<file path="src/rtl/uart_pkg.sv">
// Shared UART definitions: clock/baud defaults, bit-period derivation and
// the FSM state encoding used by both the receiver and the transmitter.
package uart_pkg;

  localparam int CLK_FREQ_DEF = 50_000_000;
  localparam int BAUD_DEF     = 9600;
  localparam int CNT_W        = 13;

  typedef enum logic [1:0] {
    IDLE  = 2'd0,
    START = 2'd1,
    DATA  = 2'd2,
    STOP  = 2'd3
  } uart_state_e;

  function automatic int calc_bit_cnt_max(input int clk_freq, input int baud);
    return clk_freq / baud - 1;
  endfunction

  function automatic int calc_half_cnt(input int clk_freq, input int baud);
    return calc_bit_cnt_max(clk_freq, baud) / 2;
  endfunction

endpackage

</file>
<file path="src/rtl/uart_rx_if.sv">
// Serial line and received-byte outputs of the UART receiver.
interface uart_rx_if;
  logic       rx;
  logic [7:0] po_data;
  logic       po_flag;
  logic       frame_err;
  logic       busy;

  modport master (output rx, input po_data, po_flag, frame_err, busy);
  modport slave  (input rx, output po_data, po_flag, frame_err, busy);
endinterface

</file>
<file path="src/rtl/uart_sync.sv">
// Three-flop synchroniser for the asynchronous rx line plus falling-edge detect.
module uart_sync (
  input  logic clk,
  input  logic rst_n,
  input  logic rx,
  output logic s2,
  output logic start_edge
);

  logic s1_r;
  logic s2_r;
  logic s3_r;

  // Idle-high line: reset to 1 so releasing reset never looks like a start edge
  always_ff @(posedge clk or negedge rst_n) begin
    if (!rst_n) begin
      s1_r <= 1'b1;
      s2_r <= 1'b1;
      s3_r <= 1'b1;
    end else begin
      s1_r <= rx;
      s2_r <= s1_r;
      s3_r <= s2_r;
    end
  end

  assign s2         = s2_r;
  assign start_edge = s3_r & ~s2_r;

endmodule

</file>
<file path="src/rtl/uart_rx.sv">
// 8N1 UART receiver: centre-samples each bit, strobes good bytes and framing errors.
module uart_rx
  import uart_pkg::*;
#(
  parameter int CLK_FREQ = CLK_FREQ_DEF,
  parameter int BAUD     = BAUD_DEF
) (
  input  logic     clk,
  input  logic     rst_n,
  uart_rx_if.slave bus
);

  localparam int BIT_CNT_MAX = calc_bit_cnt_max(CLK_FREQ, BAUD);
  localparam int HALF_CNT    = calc_half_cnt(CLK_FREQ, BAUD);
  localparam logic [CNT_W-1:0] BIT_LAST  = CNT_W'(BIT_CNT_MAX);
  localparam logic [CNT_W-1:0] HALF_LAST = CNT_W'(HALF_CNT);

  uart_state_e      state_r;
  uart_state_e      state_nxt_s;
  logic [CNT_W-1:0] baud_cnt_r;
  logic [2:0]       bit_idx_r;
  logic [7:0]       shift_r;
  logic [7:0]       data_r;
  logic             flag_r;
  logic             err_r;
  logic             busy_r;
  logic             s2_s;
  logic             start_s;
  logic             bit_done_s;
  logic             good_s;
  logic             bad_s;

  uart_sync u_sync (
    .clk       (clk),
    .rst_n     (rst_n),
    .rx        (bus.rx),
    .s2        (s2_s),
    .start_edge(start_s)
  );

  // State register
  always_ff @(posedge clk or negedge rst_n) begin
    if (!rst_n) begin
      state_r <= IDLE;
    end else begin
      state_r <= state_nxt_s;
    end
  end

  // Next-state logic; STOP exits at mid-bit so back-to-back frames have no dead time
  always_comb begin
    state_nxt_s = state_r;
    case (state_r)
      IDLE:    if (start_s) state_nxt_s = START; else state_nxt_s = IDLE;
      START:   if (baud_cnt_r == HALF_LAST) state_nxt_s = s2_s ? IDLE : DATA;
               else state_nxt_s = START;
      DATA:    if ((baud_cnt_r == BIT_LAST) && (bit_idx_r == 3'd7)) state_nxt_s = STOP;
               else state_nxt_s = DATA;
      STOP:    if (baud_cnt_r == BIT_LAST) state_nxt_s = IDLE; else state_nxt_s = STOP;
      default: state_nxt_s = IDLE;
    endcase
  end

  // Sample-point decode feeding the registered outputs
  always_comb begin
    bit_done_s = 1'b0;
    good_s     = 1'b0;
    bad_s      = 1'b0;
    case (state_r)
      DATA: begin
        bit_done_s = (baud_cnt_r == BIT_LAST);
      end
      STOP: begin
        good_s = (baud_cnt_r == BIT_LAST) &&  s2_s;
        bad_s  = (baud_cnt_r == BIT_LAST) && !s2_s;
      end
      default: begin
        bit_done_s = 1'b0;
      end
    endcase
  end

  // Bit-period counter, bit index and LSB-first shift register
  always_ff @(posedge clk or negedge rst_n) begin
    if (!rst_n) begin
      baud_cnt_r <= {CNT_W{1'b0}};
      bit_idx_r  <= 3'd0;
      shift_r    <= 8'h00;
    end else begin
      if ((state_nxt_s != state_r) || (state_r == IDLE) || bit_done_s) begin
        baud_cnt_r <= {CNT_W{1'b0}};
      end else begin
        baud_cnt_r <= baud_cnt_r + {{(CNT_W-1){1'b0}}, 1'b1};
      end
      if (state_r != DATA) begin
        bit_idx_r <= 3'd0;
      end else if (bit_done_s) begin
        bit_idx_r <= bit_idx_r + 3'd1;
      end
      if (bit_done_s) begin
        shift_r <= {s2_s, shift_r[7:1]};
      end
    end
  end

  // Registered outputs; busy tracks the state the FSM is entering
  always_ff @(posedge clk or negedge rst_n) begin
    if (!rst_n) begin
      data_r <= 8'h00;
      flag_r <= 1'b0;
      err_r  <= 1'b0;
      busy_r <= 1'b0;
    end else begin
      flag_r <= good_s;
      err_r  <= bad_s;
      busy_r <= (state_nxt_s != IDLE);
      if (good_s) begin
        data_r <= shift_r;
      end
    end
  end

  assign bus.po_data   = data_r;
  assign bus.po_flag   = flag_r;
  assign bus.frame_err = err_r;
  assign bus.busy      = busy_r;

endmodule

</file>
<file path="src/flat_wrapper.sv">
// flat-port wrapper written by rule: the top's interface ports become plain ports
module uart_rx_flat import uart_pkg::*;
#(
  parameter int CLK_FREQ = CLK_FREQ_DEF,
  parameter int BAUD     = BAUD_DEF
)
  (clk, rst_n, bus_rx, bus_po_data, bus_po_flag, bus_frame_err, bus_busy);
  uart_rx_if bus_i ();
  input  logic clk;
  input  logic rst_n;
  input wire logic [$bits(bus_i.rx)-1:0] bus_rx;
  output wire logic [$bits(bus_i.po_data)-1:0] bus_po_data;
  output wire logic [$bits(bus_i.po_flag)-1:0] bus_po_flag;
  output wire logic [$bits(bus_i.frame_err)-1:0] bus_frame_err;
  output wire logic [$bits(bus_i.busy)-1:0] bus_busy;
  assign bus_i.rx = bus_rx;
  assign bus_po_data = bus_i.po_data;
  assign bus_po_flag = bus_i.po_flag;
  assign bus_frame_err = bus_i.frame_err;
  assign bus_busy = bus_i.busy;
  uart_rx #(.CLK_FREQ(CLK_FREQ), .BAUD(BAUD)) u_core (.clk(clk), .rst_n(rst_n), .bus(bus_i));
endmodule
</file>
<file path="config.mk">
export PLATFORM = ihp-sg13g2
export DESIGN_NAME = uart_rx_flat
export DESIGN_NICKNAME = d
export VERILOG_FILES = /design/src/rtl/uart_pkg.sv /design/src/rtl/uart_rx_if.sv /design/src/rtl/uart_sync.sv /design/src/rtl/uart_rx.sv /design/src/flat_wrapper.sv
export SDC_FILE = /design/constraint.sdc
export NUM_CORES = 1
export LEC_CHECK = 0
export ABC_AREA = 1
export ABC_CLOCK_PERIOD_IN_PS = 1800
export BUFFER_PORTS_ARGS = -buffer_cell sg13g2_buf_1
export CAP_MARGIN = 20
export CORE_AREA = 20 20 104 107
export DETAILED_ROUTE_END_ITERATION = 10
export DIE_AREA = 0 0 124 127
export PLACE_DENSITY = 0.65
export SYNTH_ARGS = -nofsm -noshare
export SYNTH_HDL_FRONTEND = slang
export SYNTH_SLANG_ARGS = --single-unit
</file>
<file path="constraint.sdc">
create_clock -name clk -period 1.8 [get_ports clk]
set_clock_uncertainty 0.15 [all_clocks]
set_input_delay 0.18 -clock clk [delete_from_list [all_inputs] [get_ports clk]]
set_output_delay 0.18 -clock clk [all_outputs]
set_load 0.05 [all_outputs]
</file>
== Yosys cells after proc, flatten, opt, wreduce, memory -nomap -nowiden ==
Cells that the tools add are included.

* Equality and inequality tests: 8
* Bitwise operators: 2
* Mux-type cells: 12
* Add/sub/neg operators: 2
* Reduce and logical (&&, ||, !) cells: 9

{| class="wikitable"
|+ Operators with widths
! cell !! count
|-
| $add A13 B1 Y13 const B || 1
|-
| $eq A13 B12 Y1 const B || 1
|-
| $eq A13 B13 Y1 const B || 1
|-
| $mux W13 || 1
|-
| $pmux W2 S4 || 1
|-
| $mux W2 || 3
|-
| $mux W3 || 2
|-
| $mux W1 || 5
|-
| $eq A2 B2 Y1 const B || 2
|-
| $reduce_bool A2 Y1 || 2
|-
| $add A3 B1 Y3 const B || 1
|-
| $eq A3 B3 Y1 const B || 1
|-
| $logic_and A1 B1 Y1 || 3
|-
| $eq A2 B1 Y1 const B || 1
|-
| $logic_not A2 Y1 || 1
|-
| $logic_or A1 B1 Y1 || 2
|-
| $ne A2 B2 Y1 || 1
|-
| $ne A2 B2 Y1 const B || 1
|-
| $and A1 B1 Y1 || 1
|-
| $logic_not A1 Y1 || 1
|-
| $not A1 Y1 || 1
|}

* Output and inout port bits: 11
* Bits in registers: 40
* Input port bits: 3

== Depth between registers and ports, before layout ==
Gate-level depths: netlist (run 1).

* Depth in word-level cells: 8
* Depth in mapped cells: 10

== Cells and area by module ==
Synthesis (run 1) repeated with hierarchy kept, for this count alone.

* Cells, all modules: 179
* Area total of the unflattened synthesis: 3088.1 µm²

{| class="wikitable"
|+ Modules (own cells, without submodules)
! module !! cells an instance !! area each (µm²) !! instances
|-
| uart_rx || 173 || 2913.9 || 1
|-
| uart_sync || 6 || 174.2 || 1
|}

== Least setup slack after synthesis (run 1) ==
No wires, ideal clock.

* Path kind: register to register
* From: register u_core.baud_cnt_r[2]
* To: register u_core.baud_cnt_r[12]
* Data required time: 1.531 ns
* Library setup time: 0.119 ns
* Slack: 0.455 ns
* Arrival time: 1.076 ns
* Period minus slack after synthesis: 1.345 ns
* Buffers on the path: 0
* Cell stages (with the launch flop): 8
* Path through: dfrbpq_1 -> nand3_1 -> nor3_2 -> nand4_1 -> nor3_2 -> nand3_1 -> nand2_1 -> nor2b_2

* Word-level cells in the longest chain between the ends: 8
* Elaborated cells between the ends (all ways): 13

{| class="wikitable"
|+ RTL lines
! item !! line !! text
|-
| from (decl) || uart_rx.sv:20 || <nowiki>logic [CNT_W-1:0] baud_cnt_r;</nowiki>
|-
| from (signal assigned) || uart_rx.sv:86 || <nowiki>baud_cnt_r <= {CNT_W{1'b0}};</nowiki>
|-
| from (signal assigned) || uart_rx.sv:91 || <nowiki>baud_cnt_r <= {CNT_W{1'b0}};</nowiki>
|-
| from (signal assigned) || uart_rx.sv:93 || <nowiki>baud_cnt_r <= baud_cnt_r + {{(CNT_W-1){1'b0}}, 1'b1};</nowiki>
|-
| $eq A13 B13 Y1 || uart_rx.sv:57, uart_rx.sv:59, uart_rx.sv:71 ||
|-
| $logic_and A1 B1 Y1 || uart_rx.sv:57 || <nowiki>DATA: if ((baud_cnt_r == BIT_LAST) && (bit_idx_r == 3'd7)) state_nxt_s = STOP;</nowiki>
|-
| $mux W1 || uart_rx.sv:57 ||
|-
| $pmux W2 S4 || uart_rx.sv:53 || <nowiki>case (state_r)</nowiki>
|-
| $ne A2 B2 Y1 || uart_rx.sv:90 || <nowiki>if ((state_nxt_s != state_r) || (state_r == IDLE) || bit_done_s) begin</nowiki>
|-
| $logic_or A1 B1 Y1 (2 in a row) || uart_rx.sv:90 ||
|-
| $mux W13 (*) || uart_rx.sv:90 ||
|}

Mark *: on every way between the ends. The rest lies on a longest branch, timed or not.
A chain may end at the register's enable or synchronous reset.

== Final worst setup path (run 1) ==
* From: register u_core.baud_cnt_r[2]
* To: register u_core.shift_r[5]

* Word-level cells in the longest chain between the ends: 2

{| class="wikitable"
|+ RTL lines
! item !! line !! text
|-
| $eq A13 B13 Y1 || uart_rx.sv:71 || <nowiki>bit_done_s = (baud_cnt_r == BIT_LAST);</nowiki>
|-
| $mux W1 || uart_rx.sv:69 || <nowiki>case (state_r)</nowiki>
|-
| to (signal assigned) || uart_rx.sv:101 || <nowiki>shift_r <= {s2_s, shift_r[7:1]};</nowiki>
|-
| to (decl) || uart_rx.sv:22 || <nowiki>logic [7:0] shift_r;</nowiki>
|}

No other way between the ends.

==> results of run 1 <==
## critical path: cells and delay by family (launching register included)
family                 cells  cell delay, ns
AOI/OAI and AO/OA          1            0.04
buffers and inverters      1            0.19
DFF                        1            0.21
and+or+nand+nor            5            0.84
## routing by layer
layer | share of wire [%] | track usage [%] | wire length, um | vias to the layer above
Metal2 | 52 | 10.1 | 2230 | 572
Metal3 | 48 | 6.91 | 2030 | 4
Metal5 | 0 | 0 | 0 | -
Metal4 | 0.42 | 0 | 18 | 0
Metal1 | - | - | - | 710
## timing repair
action	CTS	global route
hold buffers	1	0
hold endpoints to repair	1	0
setup endpoints to repair	0	0
resized for setup	0	0
## layout make-up
type / instances / area (um^2)
fill: 412 / 3470
multi-input combinational: 115 / 1020
sequential: 40 / 1960
timing repair buffer: 27 / 207
clock buffer: 9 / 131
inverter: 29 / 158
## logic make-up after synthesis
family / count (synthesis)
xor gates and xnor gates: 1
AOI/OAI and AO/OA: 21
DFF: 40
buffers and inverters: 33
and+or+nand+nor: 91
muxes: 2
## cell usage in the layout, fill, tap and decap left out, drive strengths merged, types with 2 or more instances in the layout
| master | instances |
|---|---|
| inv | 29 |
| o21ai | 18 |
| nand2 | 27 |
| nand2b | 3 |
| nor4 | 5 |
| a21oi | 3 |
| nand3 | 6 |
| mux2 | 2 |
| nor2 | 24 |
| nor3 | 15 |
| buf | 35 |
| dfrbpq | 40 |
| nor2b | 2 |
| nand4 | 6 |
## path summary, 6_finish.rpt
check	startpoint	slack, ns	end	cells past startpoint
worst max-delay path	u_core.baud_cnt_r[2]	0.24	u_core.shift_r[5]	7
worst min-delay path	rst_n	0.02	u_core.bus.po_data[5]	1
worst max register to register	u_core.baud_cnt_r[2]	0.24	u_core.shift_r[5]	7
worst min register to register	u_core.u_sync.s1_r	0.05	u_core.u_sync.s2	0
max in group asynchronous	rst_n	0.97	u_core.bus.frame_err	3
min in group clk	u_core.u_sync.s1_r	0.05	u_core.u_sync.s2	0
## registers in the layout, indices dropped and copies added (netlist names)
| register | flops |
|---|---|
| u_core.u_sync.s2 | 1 |
| u_core.shift_r | 8 |
| u_core.u_sync.s3_r | 1 |
| u_core.bit_idx_r | 3 |
| u_core.u_sync.s1_r | 1 |
| u_core.baud_cnt_r | 13 |
| u_core.bus.busy | 1 |
| u_core.state_r | 2 |
| u_core.bus.frame_err | 1 |
| u_core.bus.po_flag | 1 |
| u_core.bus.po_data | 8 |
## power by group through the flow
stage	registers, mW	clock network (mW)	logic, mW
2_1_floorplan	1.31	0	0.0699
3_3_place_gp	1.31	0	0.106
3_5_place_dp	1.32	0	0.106
4_1_cts	1.30	0.377	0.109
5_1_grt	1.31	0.406	0.126
6_report	1.30	0.362	0.107
## cell usage after synthesis (all sizes together)
library cell	instances
xnor2	1
nor2	24
mux2	2
nand4	6
dfrbpq	40
nand2b	3
nand3	6
nor3	15
nor4	5
and2	1
o21ai	18
a21oi	3
or2	1
inv	29
nand2	27
nand3b	1
buf	4
nor2b	2
## metrics by stage
stage          worst slack [ns]  util (%)  power [mW]  hold WS, ns
2_1_floorplan             0.455         -        1.38       0.0336
3_3_place_gp              0.313      47.9        1.42       0.0367
3_5_place_dp              0.252      47.9        1.42       0.0362
4_1_cts                   0.245      50.0        1.79      0.00913
5_1_grt                  0.0102      50.0        1.84       0.0158
6_report                  0.239      50.0        1.77       0.0200
==> key figures, run 1 <==
Outcome
  – Status: completed

Pwr
  – Pleak: 226 nW
  – Combinational fraction of design power: 6.0%
  – Peak supply drop: 0.00464 V
  – Pint: 1.49 mW
  – Clock power share: 20.5%
  – Power per cell area: 510 nW/um^2
  – Register share of total power: 73.5%
  – Net Switching: 0.278 mW
  – Switching Fraction: 15.7%

CTS
  – Worst-path clk slew: 0.04 ns
  – Clk sinks: 40
  – H-tree depth: 3
  – Post-CTS Setup Bufs: 0
  – CTS Root Cell: buf_4
  – TritonCTS Buffers: 9
  – CTS tree: built
  – Clock insertion delay at the later pin of the skew report: 0.22 ns
  – CTS Buffer Depth: 2

Placed design
  – Placed Instance Area: 3330 um^2
  – Placed Cells: 210
  – DP HPWL: 3.30 mm
  – Port buffer count: 13
  – GPL Wtd Cong: 0.464

Detailed routing
  – Final wirelength: 4.28 mm
  – Vias: 1,286
  – DR iter-0 viols: 65
  – Drt first pass iters: 4
  – Final routed DRC violation total: 0
  – Final ANT Viol Nets: 0
  – Avg Vias per Cell: 5.85
  – Wire per inst: 19.5 um

Critical path
  – Worst Path Required: 1.74 ns
  – Critical Path Start Type: flip-flop
  – CP max-delay cell: dfrbpq_1
  – Worst EP arrival: 1.50 ns
  – Critical Path Fanout Max: 8
  – Crit Path Category: reg -> reg
  – Most frequent CP cell: nand2_1
  – Crit-path cells: nand3_1 -> nor4_1 -> nand2_1 -> nor2_2 -> buf_1 -> nand2_1 -> o21ai_1
  – Slowest stage delay, CP: 0.21 ns
  – Critical Path End Type: flip-flop

STA
  – RSZ-0062 raised after global routing: false
  – # setup viols final: 0
  – Setup TNS: 0 ns
  – Final period utilization: 86.7%
  – Tmin final: 1.56 ns
  – Hold Violations, Final: 0
  – Max-fanout violation count: 0
  – Slew @ Worst Pin: 0.241 ns
  – Rel. slew slack: 90.4%
  – Slew Viols, Final: 0
  – Highest Clock Rate: 0.641 GHz

Logic synthesis
  – Share of the synthesized area in the top cell type: 61.9%
  – Syn nets: 191
  – Post-synthesis compound-gate area fraction: 6.01%
  – Yosys top cell by area: dfrbpq_1
  – Syn_area_per_cell: 16.9 um^2
  – Seq/Total Area, Yosys: 61.9%
  – Synth cell types: 22
  – FF+latch count, synth: 40
  – Post-Syn Area: 3170 um^2
  – Synth warn: 1
  – Multiplexer share of the synthesized area: 1.15%
  – Largest family of logic cells by synthesized area: simple AND/OR/NAND/NOR gates
  – Simple-gate portion of the synthesized area: 24.6%
  – Synth top area cells: dfrbpq_1, nand2_1, nor2_1
  – Post-Synthesis Cells: 188
  – Post-synthesis xor/xnor area fraction: 0.458%

Global route
  – GRT overflow: 0
  – GRT Util Overall: 4.15%
  – Vias in the first global route: 1,336
  – First-pass GRT wire length: 7.29 mm
  – Initial antenna violation count: 0
  – Pin count of the biggest net entering global routing: 9

Worst hold path
  – HP Class: in -> async

Layout
  – Layout Nets: 225
  – Final instance area: 3470 um^2
  – Layout cell share with drive strength beyond 1: 6.36%
  – Antenna cells: 0
  – Area growth syn-to-layout: 9.68%
  – Post-route insts no fill: 220

Floorplanning
  – Die H: 127 um
  – Initial core utilization: 45.6%
  – I/O Pins: 14
  – Die area: 15,700 um^2
  – Cell row count: 22
  – Core region area: 6950 um^2
  – Die width: 124 um
  – Well Taps: 0

Flow run
  – Max-cap violation count: 0
Power figures use the tool's default switching activity.
==> run 2, diff against run 1 <==
PLACE_DENSITY = unset   (was 0.65)
PLACE_DENSITY_LB_ADDON = 0.25   (was unset)
SETUP_SLACK_MARGIN = 0.4   (was unset)
==> run 2 against run 1 <==
Sequential power barely moved; clock-buffer cell count did not move; register-to-register slack improved by 0.20 ns; wire length rose by 15%; utilization rose by 2.7 points; combinational power rose by 28%; sequential cell count did not move; global-route usage rose by 0.36 points; largest cell class unchanged.
==> key figures, run 2 (synthesis gave the netlist of run 1 again) <==
Worst hold path
  – Hold Path End: u_core.u_sync.s2
  – Worst Hold Launch: u_core.u_sync.s1_r
  – HP Class: reg -> reg
  – Hold Crit Depth: 0

Layout
  – Max FFs per register: 13
  – Antenna cells: 0
  – Layout cell share with drive strength beyond 1: 16.8%
  – Layout Nets: 237
  – End-of-flow core utilization: 52.7%
  – Most frequent cells in the layout: dfrbpq_1, buf_1, inv_1, nand2_1, nor2_1
  – Most flop-heavy register: u_core.baud_cnt_r
  – Most common cell after layout, fill and taps aside: dfrbpq_1
  – Area growth syn-to-layout: 15.5%
  – # fillers: 395
  – Post-route insts no fill: 232

STA
  – Final worst slack: 0.435 ns
  – Setup TNS: 0 ns
  – RSZ-0062 raised after global routing: true
  – # setup viols final: 0
  – Max-fanout violation count: 0
  – Final period utilization: 75.8%
  – Tmin final: 1.37 ns
  – Highest Clock Rate: 0.732 GHz
  – Rel. slew slack: 90.9%
  – Slew @ Worst Pin: 0.229 ns
  – Hold Violations, Final: 0
  – Slew Viols, Final: 0

Critical path
  – CP max-delay cell: dfrbpq_2
  – Critical Path Fanout Max: 5
  – Crit-path cells: nand3_1 -> buf_4 -> buf_4 -> nor2_1 -> nand3_1 -> inv_2 -> nor2_2 -> nor2_2 -> buf_2 -> nor3_1
  – Crit path buffers/inverters: 4
  – Worst EP arrival: 1.32 ns
  – Top cell family by delay on the critical path: simple AND/OR/NAND/NOR gates
  – Slowest stage delay, CP: 0.20 ns
  – Critical Path Start Type: flip-flop
  – Crit. path cell count: 10
  – Critical Path End Type: flip-flop
  – Crit Path Category: reg -> reg
  – Reg2reg path depth: 10
  – Worst Path Required: 1.75 ns
  – R2r endpoint: u_core.baud_cnt_r[2]
  – R2r startpoint: u_core.baud_cnt_r[2]
  – Reg-to-reg slack, setup: 0.43 ns

CTS
  – Clock insertion delay at the later pin of the skew report: 0.22 ns
  – TritonCTS Buffers: 9
  – CTS Root Cell: buf_4
  – H-tree depth: 3
  – Worst-path clk slew: 0.04 ns
  – Clk sinks: 40
  – CTS Buffer Depth: 2
  – CTS tree: built

Floorplanning
  – Die H: 127 um
  – I/O Pins: 14
  – Die width: 124 um
  – Initial core utilization: 45.6%
  – Die area: 15,700 um^2
  – Well Taps: 0
  – Cell row count: 22
  – Core region area: 6950 um^2

Placed design
  – Placed Cells: 207
  – Dpl ws: 0.214 ns
  – GPL Wtd Cong: 0.470
  – Port buffer count: 13
  – DP HPWL: 3.52 mm

Global route
  – GRT overflow: 0
  – GRT Util Overall: 4.51%
  – Pin count of the biggest net entering global routing: 9
  – Initial antenna violation count: 0
  – First-pass GRT wire length: 7.84 mm
  – Vias in the first global route: 1,372

Detailed routing
  – Final routed DRC violation total: 0
  – Drt first pass iters: 4
  – Avg Vias per Cell: 6.01
  – Wire per inst: 21.2 um
  – DR iter-0 viols: 65
  – Vias: 1,395
  – Final ANT Viol Nets: 0
  – Final wirelength: 4.91 mm

Pwr
  – Power per cell area: 495 nW/um^2
  – Peak supply drop: 0.00479 V
  – Pleak: 221 nW

Flow run
  – Max-cap violation count: 0

Outcome
  – Status: completed
[run 2: final cells by class]
cell class	count	area [um^2]	area share, %
sequential	40	1970	53.9
inverter	29	161	4.41
multi-input combinational	115	1070	29.1
clock buffer	9	131	3.57
timing repair buffer	39	330	9.02
[run 2: power breakdown]
group / total, mW / switching (mW) / internal [mW]
registers: 1.31 / 0.0329 / 1.28
logic: 0.137 / 0.0813 / 0.0554
clock network: 0.365 / 0.182 / 0.183
total: 1.81 / 0.296 / 1.52
[run 2: metal layers]
layer	track usage, %	up-vias	share of wire [%]	wire length [um]
Metal1	-	734	-	-
Metal2	11.1	614	50	2470
Metal3	7.27	47	44	2140
Metal4	0.244	0	6.1	300
Metal5	0	-	0	0
[run 2: worst max path at each step]
stage	start	endpoint	slack, ns
2_1_floorplan	u_core.baud_cnt_r[2]	u_core.baud_cnt_r[12]	0.46
3_3_place_gp	u_core.baud_cnt_r[2]	u_core.shift_r[5]	0.31
3_5_place_dp	u_core.baud_cnt_r[2]	u_core.shift_r[5]	0.21
4_1_cts	u_core.baud_cnt_r[1]	u_core.baud_cnt_r[12]	0.40
5_1_grt	u_core.baud_cnt_r[1]	u_core.baud_cnt_r[12]	0.35
6_report	u_core.baud_cnt_r[2]	u_core.baud_cnt_r[2]	0.43
[run 2: repair_timing]
action / in CTS / in global routing
pin swaps: 6 / 11
setup endpoints to repair: 30 / 30
setup buffers: 7 / 8
endpoints found under the hold margin: 1 / 0
hold buffers: 1 / 0
gates resized for setup: 5 / 14
[run 2: per-stage QoR]
stage | cell area (um^2) | power [mW] | hold slack (ns)
global route | 3660 | 1.88 | 0.0479
detailed placement | 3320 | 1.43 | 0.0356
global placement | 3320 | 1.42 | 0.0348
CTS | 3530 | 1.81 | 0.0463
finish | 3660 | 1.81 | 0.0458
floorplan | 3170 | 1.38 | 0.0336
==> run 3, diff against run 2 <==
ABC_AREA = 0   (was 1)
ABC_CLOCK_PERIOD_IN_PS = 1400   (was 1800)
CORE_AREA = 20 20 103 106   (was 20 20 104 107)
DIE_AREA = 0 0 123 126   (was 0 0 124 127)
clock period = 1.4 ns   (was 1.8 ns; I/O delays follow)
==> run 3 against run 2 <==
Worst setup slack got worse by 0.35 ns; cell count decreased by 8.6%; synthesized area decreased by 2.2%; sequential share of layout area decreased by 2.3 points; wire length decreased by 1.5%; global-route usage increased by 0.10 points; die area decreased by 1.6%.
==> key figures, run 3 <==
Pwr
  – Pint: 2.03 mW
  – Clock power share: 22.7%
  – Register share of total power: 68.9%
  – Pleak: 210 nW
  – Power Total: 2.45 mW
  – Switching Fraction: 16.8%
  – Power per cell area: 638 nW/um^2
  – Peak supply drop: 0.00360 V
  – Combinational fraction of design power: 8.4%
  – Net Switching: 0.412 mW

Detailed routing
  – Vias: 1,243
  – Drt first pass iters: 4
  – DR iter-0 viols: 96
  – Final routed DRC violation total: 0
  – Final ANT Viol Nets: 0
  – Avg Vias per Cell: 5.86
  – Final wirelength: 4.84 mm
  – Wire per inst: 22.8 um

Global route
  – Initial antenna violation count: 0
  – GRT overflow: 0
  – First-pass GRT wire length: 7.86 mm
  – GRT Util Overall: 4.61%
  – Vias in the first global route: 1,294
  – Pin count of the biggest net entering global routing: 9

STA
  – Highest Clock Rate: 0.763 GHz
  – Final period utilization: 93.6%
  – Slew @ Worst Pin: 0.233 ns
  – Hold Violations, Final: 0
  – RSZ-0062 raised after global routing: true
  – Hold slack final: 0.0401 ns
  – Setup TNS: 0 ns
  – Tmin final: 1.31 ns
  – Slew Viols, Final: 0
  – Max-fanout violation count: 0
  – Rel. slew slack: 90.7%
  – # setup viols final: 0

Outcome
  – Status: completed

Floorplanning
  – Core region area: 6870 um^2
  – I/O Pins: 14
  – Die width: 123 um
  – Well Taps: 0
  – Cell row count: 22
  – Initial core utilization: 45.1%
  – Die H: 126 um
  – Die area: 15,500 um^2

Critical path
  – Critical Path End Type: flip-flop
  – Critical Path Fanout Max: 5
  – Worst Path Required: 1.37 ns
  – CP max-delay cell: dfrbpq_2
  – Crit Path Category: reg -> reg
  – Critical Path Start Type: flip-flop
  – Worst EP arrival: 1.28 ns
  – Crit-path cells: nor2b_1 -> nand4_1 -> or2_1 -> buf_8 -> a221oi_1 -> buf_1 -> nand2_2
  – Slowest stage delay, CP: 0.19 ns

Layout
  – Layout cell share with drive strength beyond 1: 25.0%
  – End-of-flow core utilization: 55.9%
  – Max FFs per register: 13
  – Most common cell after layout, fill and taps aside: buf_1
  – Most frequent cells in the layout: buf_1, dfrbpq_1, nor2_2, mux2_1, buf_4
  – Area growth syn-to-layout: 23.8%
  – Antenna cells: 0
  – Layout Nets: 210
  – Most flop-heavy register: u_core.baud_cnt_r
  – # fillers: 370

Logic synthesis
  – Yosys top cell by area: dfrbpq_1
  – Seq/Total Area, Yosys: 63.2%
  – Synth warn: 1
  – Syn_area_per_cell: 21.7 um^2
  – Post-Syn Area: 3100 um^2
  – Top-count cell post-synth: dfrbpq_1
  – Synth top area cells: dfrbpq_1, mux2_1, nor2_1
  – Post-Synthesis Cells: 143
  – Syn nets: 146
  – Primary FF master, synth: dfrbpq_1
  – Synth cell types: 23
  – FF+latch count, synth: 40
  – Share of the synthesized area in the top cell type: 63.2%
  – Synth cell count leaders: dfrbpq_1, nor2_1, mux2_1

Worst hold path
  – HP Class: in -> async

CTS
  – H-tree depth: 3
  – CTS tree: built
  – Clk sinks: 40
  – CTS Buffer Depth: 2
  – CTS Root Cell: buf_4
  – Clock insertion delay at the later pin of the skew report: 0.23 ns
  – TritonCTS Buffers: 9
  – Worst-path clk slew: 0.05 ns

Placed design
  – GPL Wtd Cong: 0.485
  – DP HPWL: 3.20 mm
  – Port buffer count: 13

Flow run
  – Max-cap violation count: 0
[run 3: cell types whose count changed in the layout (fill, tap and decap cells not counted), sizes merged, moves of 7 or more]
cell	before	now
buf	47	72
inv	29	4
mux2	2	15
nand2	27	10
nor3	15	4
o21ai	18	0
xnor2	1	8
xor2	0	7
[run 3: worst max-delay path: cells and delay by family, from the launching register on]
kind	cells	cell delay (ns)
flip-flops	1	0.19
AND/OR/NAND/NOR	4	0.46
AO/OA/AOI/OAI	1	0.18
buffers and inverters	2	0.21
[run 3: path summary, 6_finish.rpt]
kind                       cells after the start                    to  slack, ns                  start
max                                            7     u_core.state_r[0]       0.09  u_core.baud_cnt_r[12]
min                                            1     u_core.state_r[0]       0.04                  rst_n
max reg2reg                                    7     u_core.state_r[0]       0.09  u_core.baud_cnt_r[12]
min reg2reg                                    0      u_core.u_sync.s2       0.05     u_core.u_sync.s1_r
max in group asynchronous                      3  u_core.baud_cnt_r[3]       0.64                  rst_n
min in group clk                               0      u_core.u_sync.s2       0.05     u_core.u_sync.s1_r
[run 3: metal layers]
layer   wire length (um)  GRT usage [%]
Metal4               174          0.248
Metal2              2690           12.7
Metal5                 0              0
Metal3              1980           6.44
[run 3: what timing repair did]
item,CTS,global route
hold buffers,1,0
pin swaps,17,7
setup buffers,10,10
endpoints found under the setup margin,37,37
gates resized for setup,28,12
hold endpoints to repair,1,0
[run 3: power groups by stage]
stage	registers, mW	logic (mW)	clock network [mW]
4_1_cts	1.68	0.189	0.570
3_3_place_gp	1.70	0.156	0
5_1_grt	1.69	0.226	0.616
2_1_floorplan	1.71	0.0795	0
3_5_place_dp	1.70	0.159	0
6_report	1.68	0.206	0.555
[run 3: cell families after synthesis]
group | synth area share [%]
AND/OR/NAND/NOR | 17.3
flip-flops | 63.2
XOR/XNOR | 7.03
multiplexers | 8.78
buffers and inverters | 2.22
AO/OA/AOI/OAI | 1.40
[run 3: final cells by class]
cell class	instances	area, um^2	area share, %
clock buffer	16	181	4.73
inverter	4	23.6	0.615
multi-input combinational	95	1170	30.5
sequential	40	1980	51.6
timing repair buffer	57	483	12.6
[run 3: metrics by stage]
step	worst slack [ns]	std cells	area (um^2)
after floorplan	0.112	143	3120
after global placement	0.0392	175	3340
after detailed placement	0.0193	175	3340
after CTS	0.118	202	3720
after global routing	0.0172	212	3840
final	0.0896	212	3840
